This run uses the IHP SG13G2 PDK with a modified .lib file. The gates' delay, capacitance and power values were changed, so the results differ from those of the original IHP SG13G2. The other PDK files (.lef, .gds, wire RC) are unchanged.

**config.mk**
```make
export PLATFORM = ihp-sg13g2
export DESIGN_NAME = fir_sequencer
export DESIGN_NICKNAME = d
export VERILOG_FILES = /design/src/rtl/fir_sequencer.sv
export SDC_FILE = /design/constraint.sdc
export NUM_CORES = 1
export LEC_CHECK = 0
export ABC_AREA = 1
export ABC_CLOCK_PERIOD_IN_PS = 2140
export CAP_MARGIN = 20
export CELL_PAD_IN_SITES_DETAIL_PLACEMENT = 1
export CELL_PAD_IN_SITES_GLOBAL_PLACEMENT = 1
export CORE_MARGIN = 20
export CORE_UTILIZATION = 30
export CTS_CLUSTER_DIAMETER = 100
export DETAILED_ROUTE_END_ITERATION = 10
export DONT_BUFFER_PORTS = 1
export HOLD_SLACK_MARGIN = 0.15
export LIB_FILES = /design/modified/sg13g2_stdcell_typ_1p20V_25C.lib
export PLACE_DENSITY_LB_ADDON = 0.05
export SLEW_MARGIN = 20
export SYNTH_ARGS = -nofsm -noshare
export SYNTH_HDL_FRONTEND = slang
export SYNTH_SLANG_ARGS = --single-unit
```
**constraint.sdc**
```tcl
create_clock -name clk -period 2.14 [get_ports clk]
set_clock_uncertainty 0.1 [all_clocks]
set_input_delay 0.642 -clock clk [delete_from_list [all_inputs] [get_ports clk]]
set_output_delay 0.642 -clock clk [all_outputs]
set_load 0.05 [all_outputs]
```
**src/rtl/fir_sequencer.sv**
```systemverilog
// fir_sequencer: control FSM for one FIR filter channel.
// Sequences coefficient-load passes and per-sample MAC passes, latches the
// filter configuration and paces the decimation/interpolation output cadence.
module fir_sequencer #(
    parameter int FS_WIDTH    = 6,
    parameter int PHASE_WIDTH = 3
) (
    input  logic                clk,
    input  logic                rst,
    input  logic                start_init,
    input  logic [FS_WIDTH-1:0] cfg_filter_size,
    input  logic [1:0]          cfg_dec_level,
    input  logic                cfg_downsample,
    input  logic                coeff_valid,
    input  logic                in_valid,
    output logic                in_ready,
    output logic                out_valid,
    input  logic                out_ready,
    input  logic                last_coeff,
    output logic [FS_WIDTH-1:0] filter_size,
    output logic [1:0]          cur_dec_level,
    output logic                downsample,
    output logic                reset_counter,
    output logic                incr_addr,
    output logic                init_in_progress,
    output logic                coeff_we,
    output logic                acc_clear,
    output logic                acc_en,
    output logic                busy,
    output logic                init_done
);

    typedef enum logic [2:0] {
        IDLE,
        INIT,
        READY,
        MAC,
        OUT
    } state_t;

    state_t                 state_q, state_d;
    logic [PHASE_WIDTH-1:0] phase_q, phase_d;
    logic [FS_WIDTH-1:0]    filterSize_q, filterSize_d;
    logic [1:0]             decLevel_q, decLevel_d;
    logic                   downsample_q, downsample_d;
    logic                   initDone_q, initDone_d;
    logic [PHASE_WIDTH-1:0] phaseMask;

    // Phase wraps at 2^L, so the last phase of a decimation group equals this mask
    always_comb begin
        phaseMask = PHASE_WIDTH'((32'd1 << decLevel_q) - 32'd1);
    end

    // State, phase, latched configuration and init-complete flag
    always_ff @(posedge clk or posedge rst) begin
        if (rst) begin
            state_q      <= IDLE;
            phase_q      <= '0;
            filterSize_q <= '0;
            decLevel_q   <= '0;
            downsample_q <= 1'b0;
            initDone_q   <= 1'b0;
        end else begin
            state_q      <= state_d;
            phase_q      <= phase_d;
            filterSize_q <= filterSize_d;
            decLevel_q   <= decLevel_d;
            downsample_q <= downsample_d;
            initDone_q   <= initDone_d;
        end
    end

    // Next-state logic and per-state strobes to the address generator and MAC
    always_comb begin
        state_d          = state_q;
        phase_d          = phase_q;
        filterSize_d     = filterSize_q;
        decLevel_d       = decLevel_q;
        downsample_d     = downsample_q;
        initDone_d       = initDone_q;
        in_ready         = 1'b0;
        out_valid        = 1'b0;
        reset_counter    = 1'b0;
        incr_addr        = 1'b0;
        init_in_progress = 1'b0;
        coeff_we         = 1'b0;
        acc_clear        = 1'b0;
        acc_en           = 1'b0;

        case (state_q)
            IDLE: begin
                // Hold the address counter cleared, but keep every strobe low while reset is applied
                reset_counter = ~rst;
                if (start_init && (cfg_filter_size != '0)) begin
                    filterSize_d = cfg_filter_size;
                    decLevel_d   = cfg_dec_level;
                    downsample_d = cfg_downsample;
                    initDone_d   = 1'b0;
                    state_d      = INIT;
                end
            end
            INIT: begin
                init_in_progress = 1'b1;
                if (coeff_valid) begin
                    coeff_we  = 1'b1;
                    incr_addr = 1'b1;
                    if (last_coeff) begin
                        initDone_d    = 1'b1;
                        reset_counter = 1'b1;
                        phase_d       = '0;
                        state_d       = READY;
                    end
                end
            end
            READY: begin
                in_ready = 1'b1;
                if (in_valid) begin
                    acc_clear     = 1'b1;
                    reset_counter = 1'b1;
                    state_d       = MAC;
                end else if (start_init) begin
                    state_d = IDLE;
                end
            end
            MAC: begin
                incr_addr = 1'b1;
                acc_en    = 1'b1;
                if (last_coeff) begin
                    phase_d = (phase_q + 1'b1) & phaseMask;
                    if (!downsample_q || (phase_q == phaseMask)) begin
                        state_d = OUT;
                    end else begin
                        state_d = READY;
                    end
                end
            end
            OUT: begin
                out_valid = 1'b1;
                if (out_ready) begin
                    state_d = READY;
                end
            end
            default: begin
                state_d = IDLE;
            end
        endcase
    end

    assign busy          = (state_q != IDLE) && (state_q != READY);
    assign init_done     = initDone_q;
    assign filter_size   = filterSize_q;
    assign cur_dec_level = decLevel_q;
    assign downsample    = downsample_q;

endmodule

```
**ihp-sg13g2_excerpts/config.mk**
```make
# Excerpt of ihp-sg13g2/config.mk
# The design's config.mk overrides what is set with ?=.
export DONT_USE_CELLS += \
sg13g2_lgcp_1 \
sg13g2_sighold \
sg13g2_slgcp_1 \
sg13g2_dfrbp_2
export IO_PLACER_V ?= Metal2
export IO_PLACER_H ?= Metal3
export MIN_ROUTING_LAYER    ?= Metal2
export MAX_ROUTING_LAYER    ?= Metal5
```
**ihp-sg13g2_excerpts/tech.lef**
```lef
# Excerpt of ihp-sg13g2/lef/sg13g2_tech.lef
LAYER Metal1
  TYPE ROUTING ;
  DIRECTION HORIZONTAL ;
  PITCH 0.42 ;
  WIDTH 0.16 ;
END Metal1
LAYER Metal2
  TYPE ROUTING ;
  DIRECTION VERTICAL ;
  PITCH 0.48 ;
  WIDTH 0.20 ;
END Metal2
LAYER Metal3
  TYPE ROUTING ;
  DIRECTION HORIZONTAL ;
  PITCH 0.42 ;
  WIDTH 0.20 ;
END Metal3
LAYER Metal4
  TYPE ROUTING ;
  DIRECTION VERTICAL ;
  PITCH 0.48 ;
  WIDTH 0.20 ;
END Metal4
LAYER Metal5
  TYPE ROUTING ;
  DIRECTION HORIZONTAL ;
  PITCH 0.42 ;
  WIDTH 0.20 ;
END Metal5
# Excerpt of ihp-sg13g2/lef/sg13g2_stdcell.lef
SITE CoreSite
  CLASS CORE ;
  SIZE 0.48 BY 3.78 ;
END CoreSite
```
**ihp-sg13g2_excerpts/setRC.tcl**
```tcl
# Excerpt of ihp-sg13g2/setRC.tcl
# Resistance in kohm and capacitance in pF, per um of wire. Final timing uses extracted values instead.
set_layer_rc -layer Metal2 -resistance 2.53519E-03 -capacitance 1.69121E-04
set_layer_rc -layer Metal3 -resistance 1.54329E-03 -capacitance 1.82832E-04
set_layer_rc -layer Metal4 -resistance 6.31424E-04 -capacitance 1.66454E-04
set_layer_rc -layer Metal5 -resistance 6.84051E-04 -capacitance 8.57431E-05
set_wire_rc -signal -resistance 2.07259E-03 -capacitance 1.73072E-04
set_wire_rc -clock -resistance 2.48603E-03 -capacitance 1.44812E-04
```
**ihp-sg13g2_excerpts/modified/cells.lib**
```liberty
/* Modified .lib (not the original IHP SG13G2 values) */
/* Excerpt of the modified library that the flow read. Cells: for some kinds of gate, the type with
   the most total area after synthesis of the first run. Some cells of the worst setup path after
   layout of the first run are included. Delay tables are given for some arcs of that path, cut to
   the rows and columns near its slews and loads. Further tables are examples, with their first few
   index points only. Everything else is left out. */
/* /design/modified/sg13g2_stdcell_typ_1p20V_25C.lib (modified) */
library (sg13g2_stdcell_typ_1p20V_25C) {
  delay_model : table_lookup;
  capacitive_load_unit (1,pf);
  leakage_power_unit : "1pW";
  time_unit : "1ns";
  voltage_unit : "1V";
  nom_voltage : 1.2;
  power_lut_template (POWER_7x7ds1) {
    variable_1 : input_transition_time;
    variable_2 : total_output_net_capacitance;
  }
  lu_table_template (TIMING_DELAY_7x7ds1) {
    variable_1 : input_net_transition;
    variable_2 : total_output_net_capacitance;
  }
  power_lut_template (passive_POWER_7x1ds1) {
    variable_1 : input_transition_time;
  }
  cell (sg13g2_and2_1) {
    area : 9.072;
    cell_leakage_power : 83.9421;
    pin (X) {
      direction : "output";
      function : "(A*B)";
      timing () {
        related_pin : "A";
        timing_sense : positive_unate;
        timing_type : combinational;
        cell_rise (TIMING_DELAY_7x7ds1) {
          index_1 ("0.0186, 0.0966, 0.174");
          index_2 ("0.001, 0.0234");
          values ( \
            "0.0815459, 0.166151", \
            "0.121139, 0.206941", \
            "0.147122, 0.23394" \
          );
        }
      }
    }
    pin (A) {
      direction : "input";
      capacitance : 0.00213575;
    }
    pin (B) {
      direction : "input";
      capacitance : 0.00213034;
    }
  }
  cell (sg13g2_buf_1) {
    area : 7.2576;
    pin (X) {
      direction : "output";
      function : "A";
      timing () {
        related_pin : "A";
        timing_sense : positive_unate;
        timing_type : combinational;
        cell_rise (TIMING_DELAY_7x7ds1) {
          index_1 ("0.0966, 0.174");
          index_2 ("0.001, 0.0234, 0.039");
          values ( \
            "0.0929312, 0.167135, 0.21602", \
            "0.116243, 0.191272, 0.240064" \
          );
        }
      }
    }
    pin (A) {
      direction : "input";
      capacitance : 0.00196915;
    }
  }
  cell (sg13g2_buf_4) {
    area : 14.5152;
    cell_leakage_power : 286.751;
    pin (X) {
      direction : "output";
      function : "A";
    }
    pin (A) {
      direction : "input";
      capacitance : 0.00322087;
    }
  }
  cell (sg13g2_dfrbpq_1) {
    area : 48.9888;
    cell_leakage_power : 372.677;
    pin (Q) {
      direction : "output";
      function : "IQ";
    }
    pin (CLK) {
      direction : "input";
      capacitance : 0.00285277;
      internal_power () {
        rise_power (passive_POWER_7x1ds1) {
          index_1 ("0.0186, 0.0966");
          values ( \
            "0.0142504, 0.013752" \
          );
        }
      }
    }
    pin (D) {
      direction : "input";
      capacitance : 0.00146221;
    }
    pin (RESET_B) {
      direction : "input";
      capacitance : 0.00523926;
    }
    ff (IQ,IQN) {
      clear : "RESET_B'";
      clocked_on : "CLK";
      next_state : "D";
    }
  }
  cell (sg13g2_dfrbpq_2) {
    area : 50.8032;
    pin (Q) {
      direction : "output";
      function : "IQ";
      timing () {
        related_pin : "CLK";
        timing_sense : non_unate;
        timing_type : rising_edge;
        cell_rise (TIMING_DELAY_7x7ds1) {
          index_1 ("0.0186, 0.0966");
          index_2 ("0.001, 0.0468");
          values ( \
            "0.291413, 0.416286", \
            "0.356749, 0.481606" \
          );
        }
      }
    }
    pin (CLK) {
      direction : "input";
      capacitance : 0.00286243;
    }
    pin (D) {
      direction : "input";
      capacitance : 0.00146598;
    }
    pin (RESET_B) {
      direction : "input";
      capacitance : 0.00528464;
    }
    ff (IQ,IQN) {
      clear : "RESET_B'";
      clocked_on : "CLK";
      next_state : "D";
    }
  }
  cell (sg13g2_inv_1) {
    area : 5.4432;
    cell_leakage_power : 30.8716;
    pin (Y) {
      direction : "output";
      function : "!(A)";
    }
    pin (A) {
      direction : "input";
      capacitance : 0.00217926;
    }
  }
  cell (sg13g2_inv_4) {
    area : 10.8864;
    pin (Y) {
      direction : "output";
      function : "!(A)";
      timing () {
        related_pin : "A";
        timing_sense : negative_unate;
        timing_type : combinational;
        cell_fall (TIMING_DELAY_7x7ds1) {
          index_1 ("0.0186, 0.0966, 0.174, 0.3294, 0.6408");
          index_2 ("0.001, 0.0936");
          values ( \
            "0.0271619, 0.120431", \
            "0.0534071, 0.196521", \
            "0.0666896, 0.253217", \
            "0.0832575, 0.3381", \
            "0.105696, 0.463196" \
          );
        }
      }
    }
    pin (A) {
      direction : "input";
      capacitance : 0.00852804;
    }
  }
  cell (sg13g2_nand2_1) {
    area : 7.2576;
    cell_leakage_power : 60.1217;
    pin (Y) {
      direction : "output";
      function : "!(A*B)";
      internal_power () {
        related_pin : "B";
        rise_power (POWER_7x7ds1) {
          index_1 ("0.0186, 0.0966");
          index_2 ("0.001, 0.0234, 0.039");
          values ( \
            "0.00245523, 0.00264093, 0.00260987", \
            "0.00226322, 0.00246959, 0.00247613" \
          );
        }
      }
    }
    pin (A) {
      direction : "input";
      capacitance : 0.00242418;
    }
    pin (B) {
      direction : "input";
      capacitance : 0.00250162;
    }
  }
  cell (sg13g2_nand2_2) {
    area : 10.8864;
    pin (Y) {
      direction : "output";
      function : "!(A*B)";
      timing () {
        related_pin : "A";
        timing_sense : negative_unate;
        timing_type : combinational;
        cell_rise (TIMING_DELAY_7x7ds1) {
          index_1 ("0.0186, 0.0966");
          index_2 ("0.001, 0.0468");
          values ( \
            "0.0300539, 0.127439", \
            "0.0572887, 0.190147" \
          );
        }
      }
    }
    pin (A) {
      direction : "input";
      capacitance : 0.00469696;
    }
    pin (B) {
      direction : "input";
      capacitance : 0.00479903;
    }
  }
  cell (sg13g2_nor2_1) {
    area : 7.2576;
    cell_leakage_power : 41.4618;
    pin (Y) {
      direction : "output";
      function : "!(A+B)";
    }
    pin (A) {
      direction : "input";
      capacitance : 0.00328393;
    }
    pin (B) {
      direction : "input";
      capacitance : 0.00315258;
    }
  }
  cell (sg13g2_nor2_2) {
    area : 10.8864;
    pin (Y) {
      direction : "output";
      function : "!(A+B)";
      timing () {
        related_pin : "A";
        timing_sense : negative_unate;
        timing_type : combinational;
        cell_fall (TIMING_DELAY_7x7ds1) {
          index_1 ("0.0186, 0.0966");
          index_2 ("0.001, 0.0234, 0.039");
          values ( \
            "0.0399597, 0.0858806, 0.11558", \
            "0.0826239, 0.155423, 0.192136" \
          );
        }
      }
    }
    pin (A) {
      direction : "input";
      capacitance : 0.00626759;
    }
    pin (B) {
      direction : "input";
      capacitance : 0.00605267;
    }
  }
  cell (sg13g2_o21ai_1) {
    area : 9.072;
    cell_leakage_power : 89.9144;
    pin (Y) {
      direction : "output";
      function : "!((A1+A2)*B1)";
      timing () {
        related_pin : "A1";
        timing_sense : negative_unate;
        timing_type : combinational;
        cell_rise (TIMING_DELAY_7x7ds1) {
          index_1 ("0.0186, 0.0966, 0.174");
          index_2 ("0.001, 0.0234");
          values ( \
            "0.0842203, 0.28177", \
            "0.120139, 0.3226", \
            "0.143494, 0.357544" \
          );
        }
      }
      internal_power () {
        related_pin : "B1";
        rise_power (POWER_7x7ds1) {
          index_1 ("0.0186, 0.0966, 0.174");
          index_2 ("0.001, 0.0234, 0.039");
          values ( \
            "0.00191602, 0.00249704, 0.00248842", \
            "0.0017425, 0.00223001, 0.0022741", \
            "0.00191025, 0.00206635, 0.00222062" \
          );
        }
      }
    }
    pin (A1) {
      direction : "input";
      capacitance : 0.00333783;
    }
    pin (A2) {
      direction : "input";
      capacitance : 0.00330719;
    }
    pin (B1) {
      direction : "input";
      capacitance : 0.00317753;
    }
  }
  cell (sg13g2_xnor2_1) {
    area : 14.5152;
    cell_leakage_power : 126.599;
    pin (Y) {
      direction : "output";
      function : "!(A^B)";
      timing () {
        related_pin : "A";
        timing_sense : non_unate;
        timing_type : combinational;
        cell_rise (TIMING_DELAY_7x7ds1) {
          index_1 ("0.0186, 0.0966, 0.174");
          index_2 ("0.001, 0.0234");
          values ( \
            "0.0799623, 0.27403", \
            "0.120449, 0.321317", \
            "0.145599, 0.362159" \
          );
        }
      }
    }
    pin (A) {
      direction : "input";
      capacitance : 0.00612775;
    }
    pin (B) {
      direction : "input";
      capacitance : 0.00554626;
    }
  }
}
```
# results with the modified .lib
# Word-level counts from Yosys, hierarchy flattened
# Index checks and enable logic that the tools add are counted.
[totals]
inputBits = 16
ff_bits = 16
elab_cells = 65
[op_classes]
add_sub_neg = 2
n_bitwise = 2
n_reduce_logical = 13
shifts = 1
eq_ne = 12
n_mux = 29
[ops]
columns = ["op", "n"]
rows = [
  ["two-way mux 3 bit", 11],
  ["one-hot mux 3 bit (5 select lines)", 1],
  ["two-way mux 1 bit", 13],
  ["inequality test 2 bit, second input constant", 5],
  ["AND reduction 4 bit", 2],
  ["== test 3 x 2 -> 1 bit, second input constant", 2],
  ["one-hot mux 3 bit (2 select lines)", 1],
  ["AND reduction 6 bit", 1],
  ["nonzero test 6 bit", 1],
  ["one-hot mux 1 bit (2 select lines)", 2],
  ["nonzero test 2 bit", 2],
  ["adder 3 x 1 -> 3 bit, second input constant", 1],
  ["AND 3 bit", 1],
  ["== test 3 x 1 -> 1 bit, second input constant", 1],
  ["== test 3 bit", 1],
  ["== test 3 bit, second input constant", 1],
  ["logical NOT 3 bit", 1],
  ["inequality test 3 x 2 -> 1 bit, second input constant", 1],
  ["inequality test 3 bit, second input constant", 1],
  ["one-hot mux 1 bit (3 select lines)", 1],
  ["nonzero test 3 bit", 1],
  ["<< shifter 1 x 2 -> 3 bit, first input constant", 1],
  ["subtractor 3 x 1 -> 3 bit, second input constant", 1],
  ["logical AND 1 bit", 2],
  ["4 further kinds", 4],
]

# Longest topological paths before layout
# Gate-level depths: netlist of the first run.
[logic_depth]
word_depth = 7
depth_mapped = 10
ltp_nobuf = 9

# Worst setup path before layout of the first run
# No wires, ideal clock.
[synth_timing]
path_type = "register to output"
startpoint = "register state_q[1]"
endpoint = "output reset_counter"
n_path_buf = 0
arrival_time_ns = 1.888
t_required_ns = 1.398
path_slack_ns = -0.490
path_stages_with_launch = 8
cell_sequence = "dfrbpq_1 > inv_8 > nand2_2 > nor2_2 > nand2_1 > inv_2 > nand2_1 > nand3_1"
[synth_between]
elab_chain_len = 2
[synth_lines]
columns = ["element", "line_no", "rtl"]
rows = [
  ["from (decl)", "41", "state_t state_q, state_d;"],
  ["from (signal assigned)", "64", "state_q <= state_d;"],
  ["== test 3 x 2 -> 1 bit (tied with other cells)", "90", "case (state_q)"],
  ["one-hot mux 1 bit (3 select lines) *", "90", ""],
  ["to (decl)", "23", "output logic reset_counter,"],
]
# Mark *: on every way between the ends. The rest lies on a longest branch, timed or not.

# Worst setup path after layout of the first run
[layout_timing]
startpoint = "register state_q[2]"
endpoint = "output incr_addr"
[layout_between]
elab_chain_len = 2
[layout_lines]
columns = ["element", "line_no", "rtl"]
rows = [
  ["== test 3 x 2 -> 1 bit or == test 3 x 1 -> 1 bit (tied branches)", "90", ""],
  ["one-hot mux 1 bit (2 select lines) *", "90", ""],
  ["to (decl)", "24", "output logic incr_addr,"],
]
# Marked as above.

# Use of the excerpt's cells after synthesis of the first run
[synth_cells_by_type]
columns = ["lib_cell", "n", "total_area_um2"]
rows = [
  ["dfrbpq_1", 16, 783.8],
  ["nand2_1", 31, 225.0],
  ["o21ai_1", 16, 145.2],
  ["inv_1", 17, 92.5],
  ["nand2_2", 7, 76.2],
  ["nor2_1", 8, 58.1],
  ["nor2_2", 5, 54.4],
  ["inv_4", 3, 32.7],
  ["buf_4", 2, 29.0],
  ["xnor2_1", 2, 29.0],
  ["and2_1", 1, 9.1],
  ["types not in the excerpt (10)", 23, 261.3],
  ["all cells", 131, 1796.3],
]

# Worst setup path after layout of the first run, arc by arc
# Extracted parasitics: loads include the wires, and delays are computed at the effective capacitance, not at the whole load.
[layout_launch]
path_type = "register to output"
launch_clk_at_ns = 0.2074
[layout_arcs]
columns = ["lib_cell", "pins", "edges", "input_wire_delay_ns", "in_slew_ns", "fanout", "load_pF", "arc_delay_ns", "t_out_ns"]
rows = [
  ["dfrbpq_2", "CLK -> Q", "rise -> rise", 0.0000, 0.0437, 3, 0.0322, 0.3974, 0.6048],
  ["buf_1", "A -> X", "rise -> rise", 0.0004, 0.1323, 1, 0.0098, 0.1329, 0.7380],
  ["nor2_2", "A -> Y", "rise -> fall", 0.0001, 0.0574, 2, 0.0118, 0.0898, 0.8279],
  ["nand2_2", "A -> Y", "fall -> rise", 0.0001, 0.0597, 1, 0.0102, 0.0677, 0.8958],
  ["inv_4", "A -> Y", "rise -> fall", 0.0001, 0.0615, 8, 0.0422, 0.0948, 0.9906],
  ["nor2_1", "A -> Y", "fall -> rise", 0.0000, 0.0759, 1, 0.0152, 0.2467, 1.2374],
  ["inv_4", "A -> Y", "rise -> fall", 0.0002, 0.2400, 1, 0.0532, 0.1943, 1.4319],
]
[layout_capture]
arrival_time_ns = 1.4329
t_required_ns = 1.3980
path_slack_ns = -0.0349

# results with the modified .lib
==> out/metrics.csv, run 1 <==
stage,metric,value,unit
routing,drt_iter0_drc,31,
global_routing,grt_pass1_vias,934,
cts,clock_latency,210,ps
sta,hold_viol,0,
cts,cts_buffers,5,
run_status,violations,negative setup slack,
yosys,synth_compound_area_share,8.08,%
yosys,syn_inst,131,
yosys,synth-seq-cells,16,
setup_path,critPathLaunchType,flop,
cts,cts_tree,built,
cts,htree_levels,2,
sta,timing.slew.headroom,81.1,%
cts,cts.path.max_buffers,2,
yosys,ys_seq_area_share,43.6,%
sta,min_period_over_period,102,%
routing,drc,0,
die,ios,35,
routing,wire_per_inst,26.3,um
yosys,synth_cell_types,21,
yosys,synthSimpleGateAreaFrac,33.4,%
yosys,postSynthAreaPerCell,13.7,um^2
place,dp.cells,141,
die,die_w,117,um
setup_path,critPathMaxFanout,8,
sta,fmax,0.460,GHz
sta,min_period,2170,ps
global_routing,grt_antenna_before_repair,0,
die,die_height,117,um
power,p_per_area,832,mW/mm^2
power,peakVddDrop,0.00439,V
routing,dr.pass1.iters,3,
die,rows,19,
yosys,synthMuxAreaShare,0,%
die,tapCellCount,0,
die,core_area,0.00552,mm^2
sta,setup_viol,1,
sta,drv_fanout,0,
power,seqPwrFrac,55.0,%
layout,diodes,0,
setup_path,critical_path.cell_chain,"buf_1, nor2_2, nand2_2, inv_4, nor2_1, inv_4",
setup_path,cp-end-kind,output port,
layout,drive_above_1_share,25.2,%
cts,clk_pin_slew,40,ps
yosys,synth_warnings,1,
sta,tightest_slew,475,ps
sta,slew_violations,0,
global_routing,grt_pass1_wl,6.24,mm
yosys,synth_xor_area_share,1.62,%
layout,layout_commonest_cell,nand2_1,
power,p_comb_share,35.1,%
sta,rsz0062_at_grt,yes,
power,power.total,1690,uW
setup_path,arrival,1430,ps
setup_path,slowest_stage,dfrbpq_2,
routing,vias,845,
setup_path,max_stage_delay,400,ps
layout,final_cell_mix,"nand2_1, buf_1, o21ai_1",
cts,root_buffer,buf_4,
cts,clock-sinks,16,
global_routing,grt_overflow,0,
setup_path,crit_required,1400,ps
routing,vias_per_cell,5.45,
yosys,synth.cell_area,0.00180,mm^2
power,p_clk_share,9.9,%
routing,ant_nets,0,
layout,fin_cells,155,
place,dp_hpwl,3.41,mm
die,dieArea,0.0138,mm^2
yosys,synth_comb_area_leader,simple AND/OR/NAND/NOR gates,
global_routing,grt_util_all_layers,4.34,%
routing,routed_wl,4.08,mm
place,numPortBuffers,0,
sta,fin_setup_tns,-34.9,ps
flow_run,cap_violations,0,
power,p_leak,0.204,uW
yosys,syn-num-nets,147,
power,power.internal,1040,uW
run_status,status,"complete, but fails checks",
power,netSwitchingFraction,38.4,%
setup_path,crit_top_cell,inv_4,
layout,nNetsFinal,170,
setup_path,critical_path_class,reg -> out,
place,routabilityCongestion,0.510,
power,p_sw,648,uW
sta,setup_ws,-34.9,ps
worst_hold_path,hold_path.class,reg -> reg,
die,initial_core_util,32.6,%
global_routing,grt_max_degree,9,
layout,area_delta_synth_final,13.0,%
state kept, by name (all words and copies together), names as in the netlist:
register and cells:
cur_dec_level 2, phase_q 3, state_q 3, init_done 1, downsample 1, filter_size 6
cell type report:
class	count	area (um^2)
Clock buffer	8	94.3
Fill cell	409	3490
Multi-Input combinational cell	87	782
Timing Repair Buffer	20	160
Inverter	24	205
Sequential cell	16	789
power by group through the flow:
stage,registers [uW],clock network (uW),logic (uW)
detailed placement,952,0,569
global placement,950,0,559
CTS,936,176,602
global route,946,190,659
floorplan,944,0,458
finish,929,167,594
cells in the mapped netlist:
master | number | share of area [%]
and2_1 | 1 | 0.51
buf_2 | 1 | 0.51
buf_4 | 2 | 1.6
buf_8 | 1 | 1.3
dfrbpq_1 | 16 | 44
inv_1 | 17 | 5.2
inv_2 | 2 | 0.81
inv_4 | 3 | 1.8
inv_8 | 2 | 2.0
nand2_1 | 31 | 13
nand2_2 | 7 | 4.2
nand2b_1 | 4 | 2.0
nand2b_2 | 1 | 0.81
nand3_1 | 7 | 3.5
nand4_1 | 2 | 1.2
nor2_1 | 8 | 3.2
nor2_2 | 5 | 3.0
nor3_1 | 1 | 0.51
nor3_2 | 2 | 1.8
o21ai_1 | 16 | 8.1
xnor2_1 | 2 | 1.6
path summary, 6_finish.rpt:
check | start | endpoint | slack [ps] | cells past startpoint
hold / removal | phase_q[0] | phase_q[0] | 430 | 2
min in group asynchronous | rst | state_q[0] | 800 | 2
max in group asynchronous | rst | phase_q[2] | 810 | 3
setup / recovery | state_q[2] | incr_addr | -30 | 6
setup reg to reg | state_q[2] | phase_q[2] | 220 | 8
hold reg to reg | phase_q[0] | phase_q[0] | 430 | 2
per-layer routing:
layer / routed length (um) / global-route usage (%) / vias up
Metal1: - / - / 461
Metal2: 2170 / 10.1 / 378
Metal3: 1880 / 7.58 / 6
Metal4: 28 / 0 / 0
Metal5: 0 / 0 / -
timing repair:
item	4_1_cts	5_1_grt
hold buffers	0	0
gates resized for setup	1	2
setup buffers	5	1
endpoints found under the setup margin	3	5
endpoints found under the hold margin	0	0
pin swaps	4	1
metrics by stage:
step	util [%]	hold WS [ps]	setup WS (ps)	cell area (um^2)
finish	36.8	426	-34.9	2030
global route	36.8	481	-132	2030
CTS	36.6	447	-31.7	2020
detailed placement	34.1	420	121	1880
global placement	34.1	410	183	1880
floorplan	-	367	-288	1840
kinds of logic after synthesis:
logic type      Yosys count
compound gates           16
flops                    16
xor+xnor                  2
simple gates             69
buf+inv                  28
worst max-delay path: cells and delay by family, from the launching register on:
| kind | cells | cell delay [ps] |
|---|---|---|
| AND/OR/NAND/NOR | 3 | 410 |
| buffers and inverters | 3 | 410 |
| flip-flops | 1 | 400 |
No activity file was read; power rests on OpenSTA's default activity.
==> inputs of run 2 (changes only) <==
==> constraint.sdc (replaced) <==
create_clock -name clk -period 2.14 [get_ports clk]
set_clock_uncertainty 0.1 [all_clocks]
set_input_delay 0.428 -clock clk [delete_from_list [all_inputs] [get_ports clk]]
set_output_delay 0.428 -clock clk [all_outputs]
set_load 0.05 [all_outputs]
# results with the modified .lib
==> run 2 against run 1 <==
The flow now finishes without violations. Final area decreased by 0.27%. Hold slack got worse by 130 ps. Via count down 0.47%. Die area is the same. Maximum frequency increased by 10%. Setup slack improved by 200 ps. Wire length increased by 0.12%. Global-route usage is 0.16 points lower. Critical path type unchanged. Largest cell class unchanged. Highest routed layer is now Metal3.
==> out/metrics.csv, run 2 (same netlist as run 1, synthesis figures left out) <==
stage,metric,value,unit
run_status,status,"complete, no violations",
layout,diodes,0,
global_routing,grt_pass1_wl,6.19,mm
global_routing,grt_antenna_before_repair,0,
routing,vias_per_cell,5.39,
layout,area_delta_synth_final,12.7,%
sta,setup_viol,0,
cts,cts.path.max_buffers,2,
worst_hold_path,min_path_cells,2,
place,numPortBuffers,0,
sta,min_period,1980,ps
cts,root_buffer,buf_4,
setup_path,crit_top_cell,nand2_2,
die,dieArea,0.0138,mm^2
routing,wire_per_inst,26.2,um
power,peakVddDrop,0.00693,V
sta,timing.slew.headroom,80.8,%
global_routing,grt_overflow,0,
sta,rsz0062_at_grt,no,
sta,tightest_slew,481,ps
cts,clock_latency,210,ps
layout,drive_above_1_share,23.1,%
setup_path,ff2ff_path_depth,9,
setup_path,reg2reg_to,phase_q[2],
global_routing,grt_pass1_vias,915,
die,rows,19,
cts,cts_tree,built,
sta,hold_viol,0,
routing,vias,841,
cts,cts_buffers,5,
sta,min_period_over_period,92.4,%
power,p_per_area,832,mW/mm^2
die,die_w,117,um
setup_path,cp-end-kind,output port,
sta,drv_fanout,0,
layout,largest_register_ffs,6,
layout,nNetsFinal,172,
setup_path,slowest_stage,dfrbpq_2,
setup_path,r2r_start,state_q[2],
die,tapCellCount,0,
place,routabilityCongestion,0.514,
setup_path,crit_required,1610,ps
die,core_area,0.00552,mm^2
setup_path,r2r_setup_slack,280,ps
power,power.total,1680,uW
sta,fmax,0.506,GHz
sta,slew_violations,0,
sta,setup_ws,163,ps
routing,ant_nets,0,
worst_hold_path,hold_path.class,in -> reg,
cts,clock-sinks,16,
place,dp.cells,143,
routing,dr.pass1.iters,3,
worst_hold_path,worstHoldEndpoint,filter_size[5],
die,die_height,117,um
global_routing,grt_util_all_layers,4.18,%
setup_path,arrival,1450,ps
layout,fin_cells,156,
cts,htree_levels,2,
setup_path,critPathLaunchType,flop,
layout,layout_commonest_cell,nand2_1,
layout,final_cell_mix,"nand2_1, buf_1, inv_1, o21ai_1, dfrbpq_1",
global_routing,grt_max_degree,9,
layout,n_fill_cell,415,
setup_path,critical_path.cell_chain,"inv_8, nand2_2, nor2_2, nand2_2, inv_8, nand2_2, nand3_1, buf_4",
setup_path,critPathMaxFanout,3,
routing,drt_iter0_drc,29,
cts,clk_pin_slew,40,ps
layout,seqCellArea,789,um^2
die,initial_core_util,32.6,%
routing,routed_wl,4.09,mm
setup_path,critical_path_class,reg -> out,
place,dp_hpwl,3.32,mm
die,ios,35,
setup_path,max_stage_delay,370,ps
place,pre_cts_slack,297,ps
flow_run,cap_violations,0,
routing,drc,0,
cts,hold_buffers,0,
layout,multiInputGateArea,782,um^2
worst_hold_path,hp-start,cfg_filter_size[5],
power,p_leak,0.204,uW
## run 2: report_power, final
part / internal [uW] / switching, uW / total [uW]
logic: 203 / 384 / 586
registers: 744 / 192 / 936
clock network: 87.4 / 75.0 / 163
total: 1030 / 650 / 1680
## run 2: worst max-delay path, delay by kind of cell (launching register included)
family,cells,cell delay [ps]
buffers and inverters,3,280
AND/OR/NAND/NOR,5,590
flip-flops,1,370
## run 2: per-stage QoR
| step | area (um^2) | TNS [ps] | hold slack (ps) | utilization, % |
|---|---|---|---|---|
| after floorplan | 1830 | -74.4 | 367 | - |
| after global placement | 1890 | 0 | 399 | 34.2 |
| after detailed placement | 1890 | 0 | 408 | 34.2 |
| after CTS | 1970 | 0 | 291 | 35.8 |
| after global routing | 2020 | 0 | 293 | 36.7 |
| final | 2020 | 0 | 292 | 36.7 |
## run 2: layer usage
layer	vias to the layer above	global-route usage, %	routed length [um]
Metal5	-	0	0
Metal4	0	0	0
Metal3	0	6.47	1700
Metal2	375	10.8	2380
Metal1	466	-	-
## run 2: area by class of cell
class	count	share of cell area (%)
Timing Repair Buffer	22	8.42
Clock buffer	7	4.30
Multi-Input combinational cell	87	38.6
Inverter	24	9.68
Sequential cell	16	39.0
## run 2: worst max-delay path by stage
stage          startpoint       endpoint  slack, ps  cells after the start
5_1_grt        state_q[2]  reset_counter         30                      8
6_report       state_q[2]  reset_counter        160                      8
2_1_floorplan  state_q[1]  reset_counter        -70                      7
3_5_place_dp   state_q[1]  reset_counter        300                      8
3_3_place_gp   state_q[1]  reset_counter        320                      8
4_1_cts        state_q[1]  reset_counter         40                      8
## run 2: timing repair
action,in CTS,in global routing
gates resized for setup,0,2
hold endpoints to repair,0,0
setup buffers,0,6
endpoints found under the setup margin,0,1
==> inputs of run 3 (changes only) <==
--- a/config.mk
+++ b/config.mk
@@ -12,6 +12,7 @@
 export CELL_PAD_IN_SITES_GLOBAL_PLACEMENT = 1
 export CORE_MARGIN = 20
 export CORE_UTILIZATION = 30
+export CTS_BUF_LIST = sg13g2_buf_8
 export CTS_CLUSTER_DIAMETER = 100
 export DETAILED_ROUTE_END_ITERATION = 10
 export DONT_BUFFER_PORTS = 1
# results with the modified .lib
==> run 3 against run 2 <==
Register-to-register slack about the same. Flip-flop and latch count did not move. Die area did not move. Clock power rose by 50%. Non-clock buffer count fell by 6. Maximum frequency shrank 1.1%.
==> out/metrics.csv, run 3 (same netlist as run 1, synthesis figures left out) <==
stage,metric,value,unit
cts,cts_resized,0,
routing,route.metal4.wl,20,um
die,tapCellCount,0,
setup_path,critPathMaxFanout,3,
layout,largest_register_ffs,6,
die,initial_core_util,32.6,%
die,core_area,0.00552,mm^2
power,p_sw,653,uW
routing,dr.pass1.iters,4,
die,die_w,117,um
routing,wl_metal3,1.71,mm
power,peakVddDrop,0.00694,V
routing,drc,0,
global_routing,grt_pass1_vias,917,
layout,finalInstanceArea,0.00202,mm^2
routing,ant_nets,0,
power,netSwitchingFraction,37.5,%
cts,hold_buffers,0,
global_routing,grt_pass1_wl,6.21,mm
global_routing,grt_antenna_before_repair,0,
layout,n_fill_cell,413,
sta,drv_fanout,0,
sta,whs,353,ps
setup_path,critPathLaunchType,flop,
power,p_per_area,864,mW/mm^2
sta,slew_violations,0,
place,routabilityCongestion,0.514,
routing,wire_per_inst,26.6,um
routing,vias,832,
routing,vias_per_cell,5.55,
setup_path,crit_top_cell,nand2_2,
layout,fin_util,36.5,%
layout,drive_above_1_share,23.3,%
layout,area_delta_synth_final,12.2,%
global_routing,grt_overflow,0,
die,rows,19,
setup_path,critical_path_class,reg -> out,
die,die_height,117,um
cts,cts_tree,built,
setup_path,max_stage_delay,370,ps
setup_path,slowest_stage,dfrbpq_2,
cts,clock_latency,150,ps
worst_hold_path,hold_path.class,in -> reg,
sta,setup_viol,0,
routing,drt_iter0_drc,27,
cts,clk_pin_slew,30,ps
place,numPortBuffers,0,
sta,tightest_slew,481,ps
power,power.internal,1090,uW
die,dieArea,0.0138,mm^2
cts,clock-sinks,16,
power,p_leak,0.206,uW
power,p_comb_share,32.1,%
cts,root_buffer,buf_8,
place,dp.cells,143,
layout,nNetsFinal,166,
setup_path,cp-end-kind,output port,
layout,fin_cells,150,
sta,hold_viol,0,
flow_run,cap_violations,0,
sta,min_period_over_period,93.4,%
die,ios,35,
setup_path,arrival,1470,ps
setup_path,critical_path.cell_chain,"inv_8, nand2_2, nor2_2, nand2_2, inv_8, nand2_2, nand3_1, buf_2",
global_routing,grt_max_degree,9,
sta,fmax,0.501,GHz
cts,htree_levels,2,
sta,rsz0062_at_grt,no,
setup_path,path_buf_inv,3,
cts,cts_setup_buffers,0,
setup_path,crit_required,1610,ps
global_routing,grt_util_all_layers,4.17,%
sta,min_period,2000,ps
power,seqPwrFrac,53.9,%
place,placement.cell_area,0.00189,mm^2
power,p_clk_share,14.0,%
cts,cts_buffers,5,
place,dp_hpwl,3.32,mm
routing,routed_wl,3.99,mm
layout,diodes,0,
layout,layout_commonest_cell,nand2_1,
routing,drt-metal2-wl,2.26,mm
sta,timing.slew.headroom,80.8,%
cts,cts.path.max_buffers,2,
run_status,status,"complete, no violations",
layout,final_cell_mix,"nand2_1, inv_1, o21ai_1",
setup_path,crit_family,simple AND/OR/NAND/NOR gates,
==> run 3: changes by cell type in the layout (fill, tap and decap cells not counted) <==
cell and delta:
buf_1 -8, buf_2 +1, buf_4 -6, buf_8 +5, dfrbpq_1 +1, dfrbpq_2 -1
inv_1 +2
==> run 3: worst paths after layout <==
| path | startpoint | endpoint | slack, ps | cells after the start |
|---|---|---|---|---|
| hold reg to reg | phase_q[0] | phase_q[0] | 420 | 2 |
| max in group asynchronous | rst | state_q[2] | 890 | 3 |
| setup / recovery | state_q[1] | reset_counter | 140 | 8 |
| min in group asynchronous | rst | filter_size[0] | 630 | 2 |
| hold / removal | cfg_filter_size[5] | filter_size[5] | 350 | 2 |
| setup reg to reg | state_q[1] | phase_q[2] | 290 | 8 |
==> run 3: final cells by class <==
cell class	instances	area, um^2	area share (%)
Clock buffer	5	118	5.85
Multi-Input combinational cell	87	782	38.8
Timing Repair Buffer	16	122	6.03
Clock inverter	2	10.9	0.540
Inverter	24	196	9.72
Sequential cell	16	787	39.1
==> run 3: power by group through the flow <==
stage | Clock [uW] | Sequential, uW | Combinational (uW)
6_report | 244 | 938 | 559
5_1_grt | 264 | 955 | 618
4_1_cts | 249 | 945 | 571
3_5_place_dp | 0 | 948 | 567
3_3_place_gp | 0 | 947 | 562
2_1_floorplan | 0 | 941 | 456
==> run 3: routing by layer <==
layer | up-vias | part of all wire, % | GRT usage [%]
Metal1 | 456 | - | -
Metal4 | 0 | 0.50 | 0
Metal2 | 373 | 57 | 10.7
Metal3 | 3 | 43 | 6.52
Metal5 | - | 0 | 0
==> run 3: through the flow <==
stage | TNS [ps] | total power [uW] | setup WS, ps
floorplan | -74.4 | 1400 | -74.4
global placement | 0 | 1510 | 323
detailed placement | 0 | 1520 | 297
CTS | 0 | 1770 | 112
global route | 0 | 1840 | 9.15
finish | 0 | 1740 | 142
